`config.mk`:
```
export PLATFORM = asap7
export DESIGN_NAME = priority_arbiter_fsm_flat
export DESIGN_NICKNAME = d
export VERILOG_FILES = /design/src/rtl/priority_arbiter_fsm_if.sv /design/src/rtl/priority_arbiter_fsm.sv /design/src/flat_wrapper.sv
export SDC_FILE = /design/constraint.sdc
export NUM_CORES = 1
export LEC_CHECK = 0
export BUFFER_PORTS_ARGS = -buffer_cell BUFx4_ASAP7_75t_R
export CAP_MARGIN = 5
export CORE_MARGIN = 1
export CORE_UTILIZATION = 38
export CORNER = BC
export CTS_BUF_LIST = BUFx4_ASAP7_75t_R
export DETAILED_ROUTE_END_ITERATION = 7
export GPL_TIMING_DRIVEN = 0
export PLACE_DENSITY = 0.7
export SYNTH_ARGS = -nofsm -noshare
export SYNTH_HDL_FRONTEND = slang
export SYNTH_SLANG_ARGS = --single-unit
```
`constraint.sdc`:
```
# times in ps, capacitances in fF
create_clock -name clk -period 166 [get_ports clk]
set_clock_uncertainty 5 [all_clocks]
set_input_delay 33.2 -clock clk [delete_from_list [all_inputs] [get_ports clk]]
set_output_delay 33.2 -clock clk [all_outputs]
set_load 2 [all_outputs]
```
`src/rtl/priority_arbiter_fsm_if.sv`:
```
// Request/grant bundle between four requesters and the shared-resource select mux.
// master drives requests; slave (the arbiter) returns grant, index, valid and preempt.
interface priority_arbiter_fsm_if;
   logic [3:0] req;
   logic [3:0] gnt;
   logic [1:0] out;
   logic       v;
   logic       preempt;

   modport master (output req, input gnt, input out, input v, input preempt);
   modport slave  (input req, output gnt, output out, output v, output preempt);
endinterface

```
`src/rtl/priority_arbiter_fsm.sv`:
```
// 4-way fixed/round-robin arbiter: one-hot grant + index, 1 cycle from req, all outputs registered.
// No backpressure: the grant holds until the winner drops req or MAX_HOLD expires, then one idle gap.
module priority_arbiter_fsm #(
   parameter bit          RR_EN    = 1'b1,
   parameter int unsigned MAX_HOLD = 8
) (
   input logic                   clk,
   input logic                   rst,
   priority_arbiter_fsm_if.slave arb
);
   localparam int HW = (MAX_HOLD == 0) ? 1 : $clog2(MAX_HOLD + 1);

   typedef enum logic {S_IDLE, S_GRANT} state_t;

   state_t          r_state, w_state_nx;
   logic [3:0]      r_gnt,   w_gnt_nx;
   logic [1:0]      r_out,   w_out_nx;
   logic            r_v,     w_v_nx;
   logic            r_pre,   w_pre_nx;
   logic [1:0]      r_ptr,   w_ptr_nx;
   logic [HW-1:0]   r_cnt,   w_cnt_nx;

   logic [1:0]      w_base;
   logic [1:0]      w_idx;
   logic [1:0]      w_win;
   logic            w_found;
   logic            w_limit;

   // Downward scan from the priority pointer; fixed mode always starts at index 3.
   always_comb begin
      w_base  = RR_EN ? r_ptr : 2'd3;
      w_win   = w_base;
      w_idx   = w_base;
      w_found = 1'b0;
      for (int s = 0; s < 4; s++) begin
         w_idx = w_base - 2'(s);
         if (!w_found && arb.req[w_idx]) begin
            w_win   = w_idx;
            w_found = 1'b1;
         end
      end
   end

   assign w_limit = (MAX_HOLD != 0) && (r_cnt == HW'(MAX_HOLD));

   always_comb begin
      w_state_nx = r_state;
      w_gnt_nx   = r_gnt;
      w_out_nx   = r_out;
      w_v_nx     = r_v;
      w_pre_nx   = 1'b0;
      w_ptr_nx   = r_ptr;
      w_cnt_nx   = r_cnt;
      case (r_state)
         S_IDLE: begin
            if (w_found) begin
               w_state_nx = S_GRANT;
               w_gnt_nx   = 4'b0001 << w_win;
               w_out_nx   = w_win;
               w_v_nx     = 1'b1;
               w_cnt_nx   = HW'(1);
               if (RR_EN) w_ptr_nx = w_win - 2'd1;
            end
         end
         S_GRANT: begin
            // A dropped request takes precedence over the hold limit: no preempt pulse.
            if (!arb.req[r_out]) begin
               w_state_nx = S_IDLE;
               w_gnt_nx   = 4'b0000;
               w_v_nx     = 1'b0;
            end else if (w_limit) begin
               w_state_nx = S_IDLE;
               w_gnt_nx   = 4'b0000;
               w_v_nx     = 1'b0;
               w_pre_nx   = 1'b1;
            end else if (r_cnt != {HW{1'b1}}) begin
               w_cnt_nx = r_cnt + HW'(1);
            end
         end
         default: w_state_nx = S_IDLE;
      endcase
   end

   always_ff @(posedge clk) begin
      if (rst) begin
         r_state <= S_IDLE;
         r_gnt   <= 4'b0000;
         r_out   <= 2'b00;
         r_v     <= 1'b0;
         r_pre   <= 1'b0;
         r_ptr   <= 2'd3;
         r_cnt   <= '0;
      end else begin
         r_state <= w_state_nx;
         r_gnt   <= w_gnt_nx;
         r_out   <= w_out_nx;
         r_v     <= w_v_nx;
         r_pre   <= w_pre_nx;
         r_ptr   <= w_ptr_nx;
         r_cnt   <= w_cnt_nx;
      end
   end

   assign arb.gnt     = r_gnt;
   assign arb.out     = r_out;
   assign arb.v       = r_v;
   assign arb.preempt = r_pre;
endmodule

```
`src/flat_wrapper.sv`:
```
// flat-port wrapper written by rule: the top's interface ports become plain ports
module priority_arbiter_fsm_flat 
#(
   parameter bit          RR_EN    = 1'b1,
   parameter int unsigned MAX_HOLD = 8
)
  (clk, rst, arb_req, arb_gnt, arb_out, arb_v, arb_preempt);
  priority_arbiter_fsm_if arb_i ();
  input logic clk;
  input logic rst;
  input wire logic [$bits(arb_i.req)-1:0] arb_req;
  output wire logic [$bits(arb_i.gnt)-1:0] arb_gnt;
  output wire logic [$bits(arb_i.out)-1:0] arb_out;
  output wire logic [$bits(arb_i.v)-1:0] arb_v;
  output wire logic [$bits(arb_i.preempt)-1:0] arb_preempt;
  assign arb_i.req = arb_req;
  assign arb_gnt = arb_i.gnt;
  assign arb_out = arb_i.out;
  assign arb_v = arb_i.v;
  assign arb_preempt = arb_i.preempt;
  priority_arbiter_fsm #(.RR_EN(RR_EN), .MAX_HOLD(MAX_HOLD)) u_core (.clk(clk), .rst(rst), .arb(arb_i));
endmodule
```
==> metrics, run 1 <==
Clock Sinks 15; DR vias 1071; fillcell total 190; # DRC 0; Max Clock Freq approximately 5600 MHz; largest net degree at the start of global routing 11; unrepaired setup endpoints after global routing yes; IO Pins 14; Final Cycle Share 1.07; crit-path max cell delay 49 ps; worst-skew pair later-pin latency 38 ps; final hold viol count 0; Syn Nets roughly 120; setup_tns -53.9 ps; Worst-Margin Slew about 43 ps; clock-pin slew on the worst setup and hold paths about 15 ps; Die ar. about 64 µm²; GPL Wtd Cong 0.462; Sequential Power Share 0.405; H-tree depth 1; Core ar. ~36 µm²; Critical Path, Cell by Cell NAND2x1 > OA211x2 > OR3x2 > OR3x1 > OA211x2; Max Root-Sink Buffers 2; gr ovfl total 0; vias in the first global route ~1000; syn avg cell area approximately 0.12 µm²; YS warnings 1; PD cells about 24000 nW/µm²; WL M2 105 µm; M3 WL post-DR roughly 120 µm; synth-to-layout area growth 25.4%; post-layout min period approximately 180 ps; share of layout cells above drive strength 1 0.460; Cell Rows 22; hpwl dp roughly 180 µm; first-pass GRT wire length between 400 and 500 µm; switching part of the total 0.318; most frequent CP cell OA211x2; die height 8.02 µm; CP max stage cell DFFHQNx2; M4 routed WL ~15 µm; Buffers on Ports 11; Pre-Repair DR Iteration Count 2; Setup WS post-layout -11.2 ps; Synth area leader DFFHQNx1; Worst EP arrival 206 ps; clock root cell BUFx4; Final #Nets approximately 140; Leak 10.2 nW; Crit Path Category register to register; largest cells by area after synthesis DFFHQNx1, OA21x2, INVx1; synthesized cell area 13.8 µm²; count of cell types in the netlist 30; Switch Pwr between 0.1 and 0.15 mW; crit-path leading delay family simple AND/OR/NAND/NOR gates; sequential area share after synthesis 0.317; CP max FO 6; CTS Buf Count 3; antenna cells 0; hold crit path type input port to register; Int Power about 0.28 mW; Worst setup EP type register; Clock power frac 0.222; crit start category register; setup violators final 7; Comb pwr share 0.373; GRT Util Overall 0.0528; Die Wd about 8.0 µm; top-area cell type share of the netlist area 0.317; WL per Instance around 1.4 µm; number of synthesized register bits 15; worst hold slack approximately 24 ps; run status finished with violations; Peak VDD IR a little over 0.005 V; Syn Inst Count between 100 and 150; Post-Route WL 256 µm; DR iter-0 viols 26; initial core utilization 0.387; max_cap viols 0; WP data required around 200 ps; antenna-violating nets left 0; slew margin rel. 0.866; violated checks setup timing; WP buf/inv 0; Via density ~5.9; CTS tree built; final slew viol count 0
## final timing paths
check                                       start            endpoint  slack [ps]  cells after the start
worst max register to register  u_core.arb.out[1]     u_core.r_cnt[0]         -11                      5
worst max-delay path            u_core.arb.out[1]     u_core.r_cnt[0]         -11                      5
worst min register to register  u_core.arb.out[0]   u_core.arb.out[0]          38                      1
worst min-delay path                          rst  u_core.arb.preempt          24                      3
## final cells by class
type	instances	area (µm²)	area share
buffer	6	0.598	0.0346
clock buffer	3	0.306	0.0177
clock inverter	1	0.0583	0.00337
inverter	19	0.889	0.0514
multi-input combinational	75	8.02	0.464
sequential	15	4.40	0.255
tap	44	1.28	0.0742
timing repair buffer	18	1.74	0.100
## cell usage after synthesis
master    instances
OR3x2             1
BUFx4f            1
OAI21x1           3
OA211x2           4
AO222x2           1
BUFx6f            1
AO32x1            1
OR4x1             2
NAND2x1           4
OA222x2           1
OA21x2            8
DFFHQNx1         15
AOI21x1           4
AO22x1            3
AOI22x1           3
OR3x1             6
AND4x1            2
BUFx2             4
OA33x2            1
NOR3x1            1
AO21x1            6
XNOR2x2           1
AND3x1            3
INVx3             1
NOR2x1            8
AO31x2            1
AND2x2            3
OR2x2             7
INVx1            18
AO221x2           1
## cells in the final DEF (no fill, tap or decap), drive strengths merged
| cell type | n |
|---|---|
| AND2 | 3 |
| AND3 | 3 |
| AND4 | 2 |
| AO21 | 6 |
| AO22 | 3 |
| AO221 | 1 |
| AO222 | 1 |
| AO31 | 1 |
| AO32 | 1 |
| AOI21 | 4 |
| AOI22 | 3 |
| BUF | 27 |
| DFFHQN | 15 |
| INV | 20 |
| NAND2 | 4 |
| NOR2 | 8 |
| NOR3 | 1 |
| OA21 | 8 |
| OA211 | 4 |
| OA222 | 1 |
| OA33 | 1 |
| OAI21 | 3 |
| OR2 | 7 |
| OR3 | 7 |
| OR4 | 2 |
| XNOR2 | 1 |
## power groups by stage
stage | combinational (mW) | clock, mW | sequential (mW)
after floorplan | 0.112 | 0 | 0.173
after global placement | 0.136 | 0 | 0.174
after detailed placement | 0.137 | 0 | 0.175
after CTS | 0.152 | 0.0943 | 0.169
after global routing | 0.162 | 0.0977 | 0.170
final | 0.156 | 0.0928 | 0.169
## logic make-up (layout without fill, tap and decap cells)
group | Yosys count | in the layout | synth area share
flops | 15 | 15 | 0.317
buf+inv | 25 | 47 | 0.103
xor+xnor | 1 | 1 | 0.0116
compound gates | 37 | 37 | 0.323
simple gates | 37 | 37 | 0.245
## metrics by stage
stage	total power [mW]	util	std cells	setup slack, ps	cell area, µm²
4_1_cts	0.416	0.482	180	-12.6	17.2
5_1_grt	0.430	0.486	181	-15.2	17.3
3_5_place_dp	0.311	0.457	170	-25.7	16.3
6_report	0.418	0.486	181	-11.2	17.3
3_3_place_gp	0.310	0.457	170	-25.6	16.3
2_1_floorplan	0.284	-	115	-12.4	13.9
## worst min-delay path: stages
cell    delay (ps)
BUFx4           15
INVx1           14
AND4x1          16
## timing repair
item / CTS / global route
hold buffers: 0 / 0
pin swaps: 9 / 7
setup buffers: 6 / 2
resized for setup: 2 / 2
endpoints found under the setup margin: 6 / 11
## state kept, by name (all words and copies together) (netlist names)
register            cells
u_core.arb.gnt          4
u_core.arb.out          2
u_core.arb.preempt      1
u_core.arb.v            1
u_core.r_cnt            4
u_core.r_ptr            2
u_core.r_state          1
## per-layer routing
| metal | vias up | share of wire | track usage |
|---|---|---|---|
| M1 | 443 | - | - |
| M2 | 579 | 0.41 | 0.116 |
| M3 | 40 | 0.48 | 0.0997 |
| M4 | 9 | 0.059 | 0.0126 |
| M5 | 0 | 0.047 | 0.0304 |
| M6 | 0 | 0 | 0 |
| M7 | - | 0 | 0 |
No activity file was read; power rests on OpenSTA's default activity.
==> inputs of run 2 (changes only) <==
--- a/config.mk
+++ b/config.mk
@@ -12,7 +12,6 @@
 export CORNER = BC
 export CTS_BUF_LIST = BUFx4_ASAP7_75t_R
 export DETAILED_ROUTE_END_ITERATION = 7
-export GPL_TIMING_DRIVEN = 0
 export PLACE_DENSITY = 0.7
 export SYNTH_ARGS = -nofsm -noshare
 export SYNTH_HDL_FRONTEND = slang
==> run 2 against run 1 <==
The run still ends with setup timing unresolved. Setup slack better by 2.8 ps. Clock power down 0.5%. Fmax up 1.6%. Register-to-register slack better by 3 ps. Non-clock buffer count up 15. Power up 4.6%. Worst hold slack worse by 20 ps. Final cell count up 8.3%. Critical path type unchanged. Highest routed layer unchanged.
==> metrics, run 2 (synthesis results as in run 1) <==
Design Area, Final roughly 19 µm²; Clock Sinks 15; antenna cells 0; DR iter-0 viols 32; Comb pwr share 0.400; Worst EP arrival approximately 200 ps; final slew viol count 0; Core ar. 35.6 µm²; Int Power 0.299 mW; commonest non-fill, non-tap cell in the layout BUFx3; GPL Wtd Cong between 0.4 and 0.5; WL per Instance between 1 and 1.5 µm; Max Root-Sink Buffers 2; hpwl dp 222 µm; switching part of the total 0.314; CTS Buf Count 3; Clock power frac 0.211; initial core utilization 0.387; gr ovfl total 0; fillcell total roughly 200; WP data required approximately 200 ps; Die ar. about 64 µm²; Die Wd 8.02 µm; worst-skew pair later-pin latency between 30 and 40 ps; unrepaired setup endpoints after global routing yes; CTS tree built; Setup WS post-layout -8.33 ps; PD cells between 20000 and 25000 nW/µm²; final hold viol count 0; WP buf/inv 0; largest net degree at the start of global routing 10; die height 8.02 µm; synth-to-layout area growth 35.5%; Crit Path Category register to register; hold crit path type input port to register; post-layout min period approximately 170 ps; crit-path leading delay family compound AO/OA/AOI/OAI gates; first-pass GRT wire length 454 µm; commonest non-fill, non-tap cells in the layout BUFx3, INVx1, BUFx4; Buffers on Ports 13; clock-pin slew on the worst setup and hold paths about 15 ps; slew margin rel. 0.845; vias in the first global route around 1100; setup slack, reg-to-reg -8 ps; crit start category register; Worst-Margin Slew between 40 and 50 ps; setup violators final 2; CP max stage cell DFFHQNx2; # DRC 0; Worst setup EP type register; Leak around 12 nW; Max Clock Freq about 5700 MHz; Critical Path, Cell by Cell NAND2x1 > OA211x2 > OR3x2 > OA211x2 > AO221x2; Cell Rows 22; crit-path max cell delay a little under 50 ps; share of layout cells above drive strength 1 0.493; DR vias roughly 1100; antenna-violating nets left 0; GRT Util Overall 0.0545; DP Area 18.2 µm²; Post-Route WL 269 µm; Sequential Power Share 0.388; most frequent CP cell OA211x2; Via density between 5 and 6; max_cap viols 0; Final #Nets roughly 160; Switch Pwr between 0.1 and 0.15 mW; run status finished with violations; Peak VDD IR approximately 0.0057 V; setup_tns -13.7 ps; violated checks setup timing; clock root cell BUFx4; H-tree depth 1; Pre-Repair DR Iteration Count 2; IO Pins 14; Final Cycle Share 1.05; CP max FO 6
-- run 2: stage by stage --
step / utilization / hold WS (ps) / std cells / worst slack, ps / total power, mW
after floorplan: - / 36.3 / 115 / -12.4 / 0.284
after global placement: 0.512 / 42.7 / 191 / -17.2 / 0.343
after detailed placement: 0.512 / 43.4 / 191 / -18.8 / 0.345
after CTS: 0.522 / 3.08 / 195 / -9.53 / 0.434
after global routing: 0.525 / 3.25 / 196 / -10.2 / 0.450
final: 0.525 / 3.88 / 196 / -8.33 / 0.437
-- run 2: final timing paths --
kind / start / to / depth (start not counted)
hold / removal: rst / u_core.r_state / 2
setup reg to reg: u_core.arb.out[1] / u_core.r_cnt[1] / 5
hold reg to reg: u_core.arb.gnt[1] / u_core.arb.gnt[1] / 2
setup / recovery: u_core.arb.out[1] / u_core.r_cnt[1] / 5
-- run 2: routing by layer --
metal  up-vias  part of all wire  global-route usage  wire [µm]
M2         622              0.38               0.108        102
M4          11             0.045              0.0138         12
M1         473                 -                   -          -
M7           -                 0                   0          0
M6           0                 0                   0          0
M5           0             0.037              0.0278         10
M3          42              0.53               0.115        143
-- run 2: what timing repair did --
item / 4_1_cts / 5_1_grt
endpoints found under the setup margin: 2 / 9
pin swaps: 2 / 5
setup buffers: 0 / 1
hold buffers: 0 / 0
resized for setup: 0 / 1
cloned: 0 / 0
-- run 2: power by group through the flow --
stage                     registers (mW)  clock network, mW  logic [mW]
after floorplan                    0.173                  0       0.112
after global placement             0.173                  0       0.169
after detailed placement           0.174                  0       0.171
after CTS                          0.169             0.0934       0.172
after global routing               0.170             0.0980       0.181
final                              0.170             0.0923       0.175
-- run 2: final cells by class --
cell class | count | area [µm²] | share of cell area
Sequential cell | 15 | 4.39 | 0.235
Clock buffer | 3 | 0.306 | 0.0164
Clock inverter | 1 | 0.0583 | 0.00312
Inverter | 19 | 0.875 | 0.0468
Timing Repair Buffer | 39 | 3.78 | 0.202
Tap cell | 44 | 1.28 | 0.0686
Multi-Input combinational cell | 75 | 8.00 | 0.428
==> inputs of run 3 (changes only) <==
--- a/config.mk
+++ b/config.mk
@@ -5,7 +5,7 @@
 export SDC_FILE = /design/constraint.sdc
 export NUM_CORES = 1
 export LEC_CHECK = 0
-export BUFFER_PORTS_ARGS = -buffer_cell BUFx4_ASAP7_75t_R
+export BUFFER_PORTS_ARGS = -buffer_cell BUFx2_ASAP7_75t_R
 export CAP_MARGIN = 5
 export CORE_MARGIN = 1
 export CORE_UTILIZATION = 38
==> run 3 against run 2 <==
The flow still finishes with violations (setup timing). Die area unchanged. Global-route usage decreased by 0.14 points. Final cell count decreased by 1.5%. Count of clock-buffer cells in the layout unchanged. Setup slack improved by 3.4 ps. Fmax increased by 2.0%. Critical path type unchanged.
==> metrics, run 3 (synthesis results as in run 1) <==
synth-to-layout area growth 30.8%; final hold viol count 0; WP data required roughly 200 ps; switching part of the total 0.325; vias in the first global route around 1100; CTS Buf Count 3; violated checks setup timing; die height around 8 µm; Switch Pwr around 0.14 mW; CTS Hold Bufs 0; Comb pwr share 0.377; number of cells on the worst reg-to-reg path 5; Int Power 0.291 mW; Finished Core Util 0.507; Clock Sinks 15; commonest non-fill, non-tap cells in the layout BUFx3, INVx1, DFFHQNx1; Core ar. approximately 36 µm²; Crit. Startpoint u_core.arb.out[1]; largest net degree at the start of global routing 11; H-tree depth 1; worst hold slack a little under 6 ps; Post-Route WL around 260 µm; Clock power frac 0.229; crit start category register; post-layout min period 171 ps; Worst setup EP type register; max_cap viols 0; Cell Rows 22; # DRC 0; Buffers on Ports 13; Die ar. approximately 64 µm²; fillcell total 209; Max Clock Freq 5850 MHz; clock root cell BUFx4; final slew viol count 0; RR Endpoint u_core.r_cnt[1]; IO Pins 14; commonest non-fill, non-tap cell in the layout BUFx3; Worst EP arrival around 200 ps; Via density approximately 5.6; hpwl dp between 200 and 250 µm; reg2reg start u_core.arb.out[1]; worst-skew pair later-pin latency approximately 38 ps; Setup WS post-layout -4.94 ps; GRT Util Overall 0.0530; Worst-Margin Slew ~40 ps; DR vias 1085; share of layout cells above drive strength 1 0.490; DR iter-0 viols 27; antenna-violating nets left 0; run status finished with violations; CTS tree built; Die Wd 8.02 µm; capture point of the critical path u_core.r_cnt[1]; CP max FO 5; initial core utilization 0.387; Peak VDD IR around 0.0050 V; Crit Path Category register to register; Leak around 11 nW; Reg area 4.39 µm²; unrepaired setup endpoints after global routing yes; setup violators final 3; Final #Nets around 160; clock-pin slew on the worst setup and hold paths between 15 and 20 ps; Sequential Power Share 0.394; Pre-Repair DR Iteration Count 3; PD cells between 20000 and 25000 nW/µm²; antenna cells 0; gr ovfl total 0; WL per Instance 1.34 µm; GPL Wtd Cong a little under 0.5; setup slack, reg-to-reg -5 ps; slew margin rel. 0.872; Multi-input gate area 8.02 µm²; Final Cycle Share 1.03; Max Root-Sink Buffers 2; first-pass GRT wire length around 440 µm; hold crit path type input port to register; pre-CTS setup slack -21.4 ps
==> run 3: power by group through the flow <==
stage	sequential, mW	clock (mW)	combinational, mW
global placement	0.173	0	0.157
global route	0.171	0.105	0.169
CTS	0.170	0.100	0.162
floorplan	0.173	0	0.112
detailed placement	0.174	0	0.158
finish	0.170	0.0988	0.162
==> run 3: metal layers <==
metal	track usage	vias up	wire length, µm
M1	-	467	-
M2	0.0997	584	100
M3	0.115	24	136
M4	0.0132	10	10
M5	0.0291	0	10
M6	0	0	0
M7	0	-	0
==> run 3: final cells by class <==
cell class / instances / share of cell area
Clock buffer: 3 / 0.0170
Clock inverter: 1 / 0.00485
Inverter: 19 / 0.0485
Multi-Input combinational cell: 75 / 0.445
Sequential cell: 15 / 0.243
Tap cell: 44 / 0.0711
Timing Repair Buffer: 36 / 0.171
==> run 3: worst max-delay path: stages (launching register included) <==
cell and delay (ps):
DFFHQNx2 50, NAND2x1 8, OA211x2 28, OR3x2 31, OA211x2 24, AO221x2 25
==> run 3: through the flow <==
| step | instances | area, µm² | total power [mW] | setup TNS, ps |
|---|---|---|---|---|
| 2_1_floorplan | 115 | 13.9 | 0.284 | -23.4 |
| 3_3_place_gp | 187 | 17.4 | 0.330 | -147 |
| 3_5_place_dp | 187 | 17.4 | 0.332 | -172 |
| 4_1_cts | 193 | 18.0 | 0.432 | -17.3 |
| 5_1_grt | 193 | 18.0 | 0.445 | -25.7 |
| 6_report | 193 | 18.0 | 0.431 | -14.5 |
==> run 3: worst min-delay path by stage <==
stage | slack (ps) | end | startpoint | depth (start not counted)
4_1_cts | 6 | u_core.r_cnt[3] | rst | 2
5_1_grt | 6 | u_core.r_cnt[3] | rst | 2
3_5_place_dp | 43 | u_core.arb.gnt[1] | u_core.arb.gnt[1] | 2
3_3_place_gp | 43 | u_core.arb.gnt[0] | u_core.arb.gnt[0] | 2
6_report | 6 | u_core.r_cnt[3] | rst | 2
2_1_floorplan | 36 | u_core.arb.out[0] | u_core.arb.out[0] | 1
==> run 3: repair_timing <==
item,4_1_cts,5_1_grt
setup buffers,2,0
setup endpoints to repair,5,7
resized for setup,1,1
hold endpoints to repair,0,0
pin swaps,6,6
